**config.mk**
```make
export PLATFORM = asap7
export DESIGN_NAME = instr_decoder
export DESIGN_NICKNAME = d
export VERILOG_FILES = /design/src/rtl/instr_decoder.sv
export SDC_FILE = /design/constraint.sdc
export NUM_CORES = 1
export LEC_CHECK = 0
export BUFFER_PORTS_ARGS = -buffer_cell BUFx2_ASAP7_75t_R
export CORE_MARGIN = 1
export CORE_UTILIZATION = 30
export CORNER = WC
export DETAILED_ROUTE_END_ITERATION = 16
export SLEW_MARGIN = 30
export SYNTH_ARGS = -nofsm -noshare
export SYNTH_HDL_FRONTEND = slang
export SYNTH_SLANG_ARGS = --single-unit
```
**constraint.sdc**
```tcl
# times in ps, capacitances in fF
create_clock -name clk -period 600 [get_ports clk]
set_clock_uncertainty 15 [all_clocks]
set_input_delay 30 -clock clk [delete_from_list [all_inputs] [get_ports clk]]
set_output_delay 30 -clock clk [all_outputs]
set_load 5 [all_outputs]
```
**src/rtl/instr_decoder.sv**
```systemverilog
// Instruction decoder: takes 64-bit instructions from the FIFO and issues
// one command per instruction to the systolic-array datapath.
module instr_decoder #(
    parameter int MAX_OUT = 4,
    parameter int ADDR_W  = 16
) (
    input  logic              clk,
    input  logic              rst,
    input  logic [63:0]       instr_in,
    input  logic              instr_valid,
    output logic              instr_ready,
    output logic              cmd_valid,
    input  logic              cmd_ready,
    output logic [1:0]        cmd_op,
    output logic [ADDR_W-1:0] cmd_addr,
    output logic [7:0]        cmd_len,
    input  logic              op_done,
    output logic              busy,
    output logic              halted,
    output logic              err_illegal,
    output logic [15:0]       retired
);

    typedef enum logic [1:0] {
        S_IDLE,
        S_ISSUE,
        S_WAIT_SYNC,
        S_HALTED
    } state_t;

    localparam logic [3:0] MAX_CNT = 4'(MAX_OUT);

    state_t              state_q, state_d;
    logic [3:0]          out_q, out_d;
    logic                cmd_valid_q, cmd_valid_d;
    logic [1:0]          cmd_op_q, cmd_op_d;
    logic [ADDR_W-1:0]   cmd_addr_q, cmd_addr_d;
    logic [7:0]          cmd_len_q, cmd_len_d;
    logic                busy_q, busy_d;
    logic                halted_q, halted_d;
    logic                err_q, err_d;
    logic [15:0]         retired_q, retired_d;

    logic       accept;
    logic       cmd_hs;
    logic [3:0] opcode;
    logic       unused_rsvd;

    assign opcode      = instr_in[63:60];
    assign unused_rsvd = ^instr_in[35:0];
    assign instr_ready = !rst && (state_q == S_IDLE) && (out_q < MAX_CNT);
    assign accept      = instr_valid && instr_ready;
    assign cmd_hs      = cmd_valid_q && cmd_ready;

    always_comb begin
        state_d    = state_q;
        out_d      = out_q;
        cmd_op_d   = cmd_op_q;
        cmd_addr_d = cmd_addr_q;
        cmd_len_d  = cmd_len_q;
        halted_d   = halted_q;
        err_d      = err_q;
        retired_d  = retired_q;

        unique case (state_q)
            S_IDLE: begin
                if (accept) begin
                    unique case (opcode)
                        4'd0: retired_d = retired_q + 16'd1;
                        4'd1, 4'd2, 4'd3, 4'd4: begin
                            // opcodes 1..4 map onto cmd_op 0..3
                            cmd_op_d   = opcode[1:0] - 2'd1;
                            cmd_addr_d = instr_in[59:44];
                            cmd_len_d  = instr_in[43:36];
                            state_d    = S_ISSUE;
                        end
                        4'd5: begin
                            retired_d = retired_q + 16'd1;
                            state_d   = S_WAIT_SYNC;
                        end
                        4'd15: begin
                            retired_d = retired_q + 16'd1;
                            halted_d  = 1'b1;
                            state_d   = S_HALTED;
                        end
                        default: err_d = 1'b1;
                    endcase
                end
            end
            S_ISSUE: begin
                if (cmd_hs) begin
                    retired_d = retired_q + 16'd1;
                    state_d   = S_IDLE;
                end
            end
            S_WAIT_SYNC: begin
                if (out_q == 4'd0) state_d = S_IDLE;
            end
            S_HALTED: state_d = S_HALTED;
            default:  state_d = S_IDLE;
        endcase

        // a completion with nothing outstanding is ignored
        if (cmd_hs && !op_done) begin
            out_d = out_q + 4'd1;
        end else if (!cmd_hs && op_done && out_q != 4'd0) begin
            out_d = out_q - 4'd1;
        end

        cmd_valid_d = (state_d == S_ISSUE);
        busy_d      = (state_d != S_IDLE) || (out_d != 4'd0);
    end

    always_ff @(posedge clk or posedge rst) begin
        if (rst) begin
            state_q     <= S_IDLE;
            out_q       <= 4'd0;
            cmd_valid_q <= 1'b0;
            cmd_op_q    <= 2'd0;
            cmd_addr_q  <= '0;
            cmd_len_q   <= 8'd0;
            busy_q      <= 1'b0;
            halted_q    <= 1'b0;
            err_q       <= 1'b0;
            retired_q   <= 16'd0;
        end else begin
            state_q     <= state_d;
            out_q       <= out_d;
            cmd_valid_q <= cmd_valid_d;
            cmd_op_q    <= cmd_op_d;
            cmd_addr_q  <= cmd_addr_d;
            cmd_len_q   <= cmd_len_d;
            busy_q      <= busy_d;
            halted_q    <= halted_d;
            err_q       <= err_d;
            retired_q   <= retired_d;
        end
    end

    assign cmd_valid   = cmd_valid_q;
    assign cmd_op      = cmd_op_q;
    assign cmd_addr    = cmd_addr_q;
    assign cmd_len     = cmd_len_q;
    assign busy        = busy_q;
    assign halted      = halted_q;
    assign err_illegal = err_q;
    assign retired     = retired_q;

endmodule

```
==> qor.txt, run 1 <==
Status: complete, no violations
Die Y: 13.5 um
NetSw: 0.0461 mW
Worst Hold Class: in2async
Combinational share of power: 22.5%
Final ANT Viol Nets: 0
Max Cap Violations: 0
DRT Pass-1 Iters: 2
Unrepaired setup endpoints after global routing: false
Vias: 2982
Sequential share of power: 48.3%
CP peak stage delay: 130 ps
Antenna cells: 0
Largest delay share family, worst path: simple AND/OR/NAND/NOR gates
M2 Wirelength: 292 um
Synth Register Bits: 52
Max Slew Vio Count: 0
Grt M2 use: 11.5%
M4 Usage GRT: 2.78%
Slowest CP cell: DFFASRHQNx1
Leak Pwr: 567 nW
Share of the synthesized area in the top cell type: 49.6%
M4 wire length: 75 um
Area of the multi-input gates: 16.2 um2
Switching part of the total: 30.7%
Number of synthesis warnings: 1
Register area share after synthesis: 49.6%
CTS resizes: 0
Post-synthesis cell count: 269
Critical Path AT: 536 ps
Vias in the first global route: 2939
Most frequent cells in the layout: BUFx2 (141), INVx1 (55), DFFASRHQNx1 (52), TIEHIx1 (52), OA21x2 (29)
Startpoint types: flip-flop
Distinct cells, synth: 35
Internal: 0.104 mW
CTS tree: done
Period Utilization, post-route: 82.1%
Slew of the pin with the lowest slew margin: 165 ps
Synthesized area: 39.8 um2
GR Util All Layers: 5.53%
Mapped Avg Cell Area: 0.148 um2
Count of boundary I/O pins: 116
Peak supply drop: 0.910 mV
CTS Buf Count: 5
CP Buf/Inv Count: 1
Max Fclk: 2030 MHz
Initial DRC count: 39
Crit. End Element: flip-flop
Total Nets Final: 526
Die ar.: 183 um2
DRC violations left: 0
WL/cell: 1.45 um
Layout area overhead: 37.0%
Max H-tree Level: 2
Part of the power in the clock network: 29.2%
Drt total wl: 784 um
Commonest non-fill, non-tap cell in the layout: BUFx2
Post-CTS Setup Bufs: 0
Seq. cell area: 19.7 um2
Max_slew headroom: 48.4%
Initial Util: 30.6%
Port Buffer Count: 79
Top post-synthesis cells by area: DFFASRHQNx1 (50%), OA21x2 (7.4%), INVx1 (6.2%)
Grt ovf: 0
CP Data Required Time: 643 ps
Most used cell, CP: NAND2x1
Cell Pwr Density: 2760 nW/um2
Vias per cell: 5.50
CP Cell Sequence: NAND2x1 -> OR5x1 -> OR3x1 -> BUFx6f -> NAND2x1 -> OA21x2
Dpl ws: 112 ps
Routed wl M3: 378 um
GR peak layer: M2
First-pass GRT wire length: 1.31 mm
Worst-path fanout max: 45
Largest net degree at the start of global routing: 46
Setup TNS: 0 ps
Dominant cell type by area after synthesis: DFFASRHQNx1
Clk buf depth: 2
M3 Track Usage GR: 10.9%
Ys flop type: DFFASRHQNx1
Clock sink count: 52
Floorplan row count: 42
Share of cells above drive strength 1: 47.6%
Skew-Pair Late Insertion Delay: 86 ps
Final RePlAce weighted congestion: 0.521
Placeable Area: 130 um2
Fillers: 678
DP Wirelength: 573 um
Final hold viol count: 0
Post-DP Area: 49.3 um2
Clk slew on worst S/H paths: 41 ps
Root buf cell: BUFx4
Design area: 54.5 um2
Worst setup path category: reg2reg
FFs w/ async S/R, synth: 100%
Setup-failing EPs final: 0
Die W: 13.5 um
Min cycle time layout: 493 ps
Final worst slack: 107 ps
-- routing by layer --
| layer | part of all wire, % | vias to the layer above |
|---|---|---|
| M1 | - | 1164 |
| M2 | 37 | 1626 |
| M3 | 48 | 146 |
| M4 | 9.6 | 46 |
| M5 | 4.7 | 0 |
| M6 | 0 | 0 |
| M7 | 0 | - |
-- power by group through the flow --
| stage | combinational, mW | sequential [mW] | clock, mW |
|---|---|---|---|
| finish | 0.0339 | 0.0727 | 0.0439 |
| global route | 0.0358 | 0.0731 | 0.0482 |
| global placement | 0.0289 | 0.0747 | 0 |
| detailed placement | 0.0291 | 0.0748 | 0 |
| floorplan | 0.0239 | 0.0726 | 0 |
| CTS | 0.0340 | 0.0727 | 0.0456 |
-- path summary, 6_finish.rpt --
check                              from           to  slack (ps)  cells past startpoint
setup / recovery               out_q[3]  cmd_addr[7]         107                      6
hold / removal                      rst    cmd_valid           6                      4
setup reg to reg               out_q[3]  cmd_addr[7]         107                      6
hold reg to reg              retired[3]   retired[3]          75                      1
max in group asynchronous           rst  cmd_addr[3]         392                      5
min in group clk           instr_in[39]   cmd_len[3]           8                      4
-- synth_stat cells, types with 4 or more instances --
cell,n
AND2x2,7
AND3x1,5
AO21x1,6
BUFx2,4
BUFx6f,5
DFFASRHQNx1,52
INVx1,56
NAND2x1,28
OA211x2,4
OA21x2,29
OAI21x1,5
OR2x2,4
OR3x1,10
OR4x1,5
OR4x2,7
XNOR2x1,8
XNOR2x2,8
-- through the flow --
step           util, %  power [mW]  hold slack, ps  std cells
6_report          42.0       0.151            6.45        542
2_1_floorplan        -      0.0965            29.8        320
4_1_cts           41.9       0.152           0.933        541
3_3_place_gp      38.0       0.104            55.5        475
3_5_place_dp      38.0       0.104            55.9        475
5_1_grt           42.0       0.157           0.853        542
-- sequential cells by signal (all words and copies together), names as in the netlist --
signal	cells
out_q	4
retired	16
cmd_addr	16
busy	1
cmd_valid	1
state_q	2
err_illegal	1
cmd_len	8
halted	1
cmd_op	2
-- tightest hold or removal path, stage by stage --
cell	delay, ps
BUFx2	23
BUFx2	27
BUFx2	30
INVx3	51
-- area by class of cell --
type,count,area share (%)
tie cells,52,4.18
multi-input cells,147,29.8
repair buffers,141,19.0
well taps,84,4.50
flip-flops and latches,52,36.2
clock inverters,1,0.134
clock buffers,7,1.45
inverters,58,4.79
-- timing repair --
| item | CTS | global route |
|---|---|---|
| hold buffers | 58 | 1 |
| endpoints found under the setup margin | 0 | 0 |
| endpoints found under the hold margin | 56 | 1 |
-- cell families after synthesis --
group,synth area share (%)
AND/OR/NAND/NOR,18.7
buffers and inverters,9.57
AO/OA/AOI/OAI,14.6
flip-flops,49.6
XOR/XNOR,7.55
other,0.110
Power figures use the tool's default switching activity.
==> run 2, diff against run 1 <==
==> constraint.sdc (replaced) <==
# times in ps, capacitances in fF
create_clock -name clk -period 500 [get_ports clk]
set_clock_uncertainty 15 [all_clocks]
set_input_delay 25 -clock clk [delete_from_list [all_inputs] [get_ports clk]]
set_output_delay 25 -clock clk [all_outputs]
set_load 5 [all_outputs]
==> qor.txt, run 2 (same netlist as run 1, synthesis figures left out) <==
Unrepaired setup endpoints after global routing: false
Post-DP Area: 50.1 um2
Port Buffer Count: 79
Die Y: 13.5 um
Min cycle time layout: 459 ps
Most frequent cells in the layout: BUFx2 (148), INVx1 (55), DFFASRHQNx1 (52), TIEHIx1 (52), OA21x2 (29)
Share of cells above drive strength 1: 48.7%
Max Fclk: 2180 MHz
Placeable Area: 130 um2
Max_slew headroom: 53.0%
Leak Pwr: 588 nW
Clock sink count: 52
Final hold viol count: 0
Period Utilization, post-route: 91.8%
Worst-path fanout max: 53
DRC violations left: 0
Vias in the first global route: 2943
WL/cell: 1.39 um
GR Util All Layers: 5.26%
Combinational share of power: 23.4%
Critical Path AT: 502 ps
Floorplan row count: 42
Peak supply drop: 1.09 mV
Count of boundary I/O pins: 116
CP Data Required Time: 543 ps
CP Cell Sequence: INVx1 -> OR5x1 -> OR3x1 -> BUFx6f -> NAND2x1 -> OA21x2
CTS tree: done
Largest net degree at the start of global routing: 54
Vias: 2980
DRT Pass-1 Iters: 2
Largest delay share family, worst path: simple AND/OR/NAND/NOR gates
Max H-tree Level: 2
Layout area overhead: 39.7%
Sequential share of power: 48.1%
Drt total wl: 769 um
Clk slew on worst S/H paths: 41 ps
Root buf cell: BUFx4
Crit. End Element: flip-flop
Flop2flop setup slack: 41 ps
DP Wirelength: 578 um
Status: complete, no violations
Skew-Pair Late Insertion Delay: 84 ps
Vias per cell: 5.40
CP peak stage delay: 116 ps
Startpoint types: flip-flop
First-pass GRT wire length: 1.26 mm
Antenna cells: 0
Initial Util: 30.6%
Initial DRC count: 50
CTS Buf Count: 5
Final RePlAce weighted congestion: 0.518
Die ar.: 183 um2
Worst setup path category: reg2reg
Setup TNS: 0 ps
Die W: 13.5 um
Max Cap Violations: 0
Max Slew Vio Count: 0
Clk buf depth: 2
Fin Hold WS: 3.49 ps
Total Nets Final: 536
Worst Hold Class: in2async
Setup-failing EPs final: 0
Part of the power in the clock network: 28.5%
NetSw: 0.0556 mW
Cell Pwr Density: 3250 nW/um2
Design area: 55.6 um2
Switching part of the total: 30.7%
Grt ovf: 0
Final ANT Viol Nets: 0
Internal: 0.125 mW
CP Buf/Inv Count: 2
Commonest non-fill, non-tap cell in the layout: BUFx2
Slew of the pin with the lowest slew margin: 150 ps
Slowest CP cell: DFFASRHQNx1
## run 2: power groups by stage
| stage | logic (mW) | registers [mW] | clock network, mW |
|---|---|---|---|
| after floorplan | 0.0286 | 0.0869 | 0 |
| after global placement | 0.0348 | 0.0896 | 0 |
| after detailed placement | 0.0360 | 0.0897 | 0 |
| after CTS | 0.0421 | 0.0872 | 0.0537 |
| after global routing | 0.0448 | 0.0875 | 0.0563 |
| final | 0.0422 | 0.0870 | 0.0516 |
## run 2: repair_timing
item / 4_1_cts / 5_1_grt
setup buffers: 0 / 0
hold buffers: 60 / 4
hold endpoints to repair: 41 / 4
gates resized for setup: 0 / 0
## run 2: path summary, 6_finish.rpt
path | startpoint | endpoint | depth (start not counted)
setup / recovery | state_q[0] | cmd_addr[2] | 6
hold / removal | rst | out_q[2] | 5
setup reg to reg | state_q[0] | cmd_addr[2] | 6
hold reg to reg | retired[3] | retired[3] | 1
max in group asynchronous | rst | cmd_addr[10] | 6
min in group clk | instr_in[49] | cmd_addr[5] | 4
## run 2: layout make-up
type	instances	area, um2
Fill cell	666	74.2
Sequential cell	52	19.7
Multi-Input combinational cell	147	16.2
Timing Repair Buffer	151	11.5
Inverter	58	2.61
Tap cell	84	2.45
Tie cell	52	2.27
Clock buffer	7	0.758
Clock inverter	1	0.0875
## run 2: per-stage QoR
stage / power, mW / utilization (%) / worst slack, ps / std cells
finish: 0.181 / 42.8 / 41.2 / 552
global route: 0.189 / 42.8 / 30.0 / 552
CTS: 0.183 / 42.6 / 49.8 / 548
detailed placement: 0.126 / 38.6 / 51.8 / 480
global placement: 0.124 / 38.2 / 55.6 / 478
floorplan: 0.116 / - / 55.2 / 320
## run 2: tightest hold or removal path, delay by kind of cell
kind                   cells  cell delay [ps]
buffers and inverters      5              118
## run 2: layer usage
| layer | global-route usage, % | wire length [um] |
|---|---|---|
| M6 | 0 | 0 |
| M2 | 10.7 | 292 |
| M5 | 1.92 | 35 |
| M7 | 0 | 0 |
| M3 | 11.0 | 374 |
| M4 | 2.14 | 66 |
==> run 3, diff against run 2 <==
--- a/config.mk
+++ b/config.mk
@@ -6,6 +6,7 @@
 export NUM_CORES = 1
 export LEC_CHECK = 0
 export BUFFER_PORTS_ARGS = -buffer_cell BUFx2_ASAP7_75t_R
+export CORE_ASPECT_RATIO = 1.1
 export CORE_MARGIN = 1
 export CORE_UTILIZATION = 30
 export CORNER = WC
==> constraint.sdc (replaced) <==
# times in ps, capacitances in fF
create_clock -name clk -period 590 [get_ports clk]
set_clock_uncertainty 15 [all_clocks]
set_input_delay 29.5 -clock clk [delete_from_list [all_inputs] [get_ports clk]]
set_output_delay 29.5 -clock clk [all_outputs]
set_load 0.5 [all_outputs]
==> qor.txt, run 3 (same netlist as run 1, synthesis figures left out) <==
Period Utilization, post-route: 84.2%
Root buf cell: BUFx4
Max Cap Violations: 0
Min cycle time layout: 497 ps
Crit. End Element: flip-flop
Layout area overhead: 35.2%
Fillers: 659
WL/cell: 1.41 um
CP Cell Sequence: NAND2x1 -> OR5x1 -> OR3x1 -> BUFx5 -> NAND2x1 -> OA21x2
Fin Hold WS: -2.20 ps
Clk slew on worst S/H paths: 40 ps
Commonest non-fill, non-tap cell in the layout: BUFx2
DP Wirelength: 562 um
Initial Util: 30.7%
NetSw: 0.0410 mW
Internal: 0.0985 mW
Final ANT Viol Nets: 0
Part of the power in the clock network: 26.1%
Antenna cells: 0
Placeable Area: 130 um2
CTS resizes: 0
Vias in the first global route: 2851
Final Util: 41.5%
Unrepaired setup endpoints after global routing: false
Post-DP Area: 49.4 um2
Grt ovf: 0
Drt total wl: 755 um
Worst r2r src: out_q[3]
CP peak stage delay: 129 ps
M2 Wirelength: 296 um
First-pass GRT wire length: 1.26 mm
Post-CTS Setup Bufs: 0
Skew-Pair Late Insertion Delay: 83 ps
CTS tree: done
CP startpoint: out_q[3]
Die ar.: 183 um2
Combinational share of power: 21.2%
Max H-tree Level: 2
Largest net degree at the start of global routing: 54
Tot Pwr: 0.140 mW
Count of boundary I/O pins: 116
Peak supply drop: 1.14 mV
Clock sink count: 52
Max Fclk: 2010 MHz
Vias: 2866
Setup-failing EPs final: 0
Worst-path fanout max: 41
Vias per cell: 5.34
Max_slew headroom: 36.9%
Placed cells: 479
Finished Layout Cells: 537
Final worst slack: 92.9 ps
Share of cells above drive strength 1: 46.5%
# hold bufs at CTS: 52
DRC violations left: 0
Cell Pwr Density: 2600 nW/um2
CTS Buf Count: 5
Max Slew Vio Count: 0
GR Util All Layers: 5.15%
Initial DRC count: 19
Highest routed layer: M5
Failing checks: hold timing
Slowest CP cell: DFFASRHQNx1
Design area: 53.8 um2
Status: finished with violations
CP Data Required Time: 631 ps
Clk buf depth: 2
Slew of the pin with the lowest slew margin: 202 ps
Routed wl M3: 354 um
Die W: 13.0 um
M4 wire length: 71 um
Setup TNS: 0 ps
Sequential share of power: 52.8%
Startpoint types: flip-flop
Worst setup path category: reg2reg
Most used cell, CP: NAND2x1
Floorplan row count: 44
Critical Path AT: 538 ps
Leak Pwr: 552 nW
Switching part of the total: 29.3%
Worst Hold Class: in2async
DRT Pass-1 Iters: 4
Die Y: 14.1 um
Port Buffer Count: 79
Most frequent cells in the layout: BUFx2 (132), INVx1 (55), DFFASRHQNx1 (52), TIEHIx1 (52), OA21x2 (29)
Total Nets Final: 519
Final hold viol count: 8
Final RePlAce weighted congestion: 0.481
Dpl ws: 99.0 ps
## run 3: cell count changes in the layout (fill, tap and decap cells not counted), sizes merged
cell | previous run | this run
BUF | 158 | 139
## run 3: layout make-up
class	instances	area [um2]	share of cell area, %
Sequential cell	52	19.7	36.6
Multi-Input combinational cell	147	16.2	30.1
Timing Repair Buffer	134	9.84	18.3
Inverter	58	2.60	4.83
Tap cell	88	2.57	4.77
Tie cell	52	2.27	4.23
Clock buffer	5	0.510	0.949
Clock inverter	1	0.0729	0.136
## run 3: worst paths after layout
| check | endpoint | slack [ps] | cells after the start |
|---|---|---|---|
| worst max-delay path | cmd_len[7] | 93 | 6 |
| worst min-delay path | out_q[1] | -2 | 3 |
| worst max register to register | cmd_len[7] | 93 | 6 |
| worst min register to register | retired[3] | 77 | 1 |
| max in group asynchronous | cmd_addr[14] | 491 | 3 |
| min in group clk | cmd_op[0] | 5 | 4 |
## run 3: power groups by stage
stage / Combinational [mW] / Clock [mW] / Sequential, mW
after floorplan: 0.0198 / 0 / 0.0738
after global placement: 0.0250 / 0 / 0.0759
after detailed placement: 0.0252 / 0 / 0.0759
after CTS: 0.0298 / 0.0385 / 0.0738
after global routing: 0.0316 / 0.0402 / 0.0741
final: 0.0297 / 0.0365 / 0.0738
## run 3: routing by layer
metal | global-route usage, % | up-vias
M1 | - | 1151
M2 | 11.4 | 1543
M3 | 9.96 | 133
M4 | 2.14 | 39
M5 | 1.76 | 0
M6 | 0 | 0
M7 | 0 | -
## run 3: worst max-delay path, delay by kind of cell, from the launching register on
kind,cells,cell delay [ps]
AND/OR/NAND/NOR,4,204
flip-flops,1,129
buffers and inverters,1,67
AO/OA/AOI/OAI,1,37
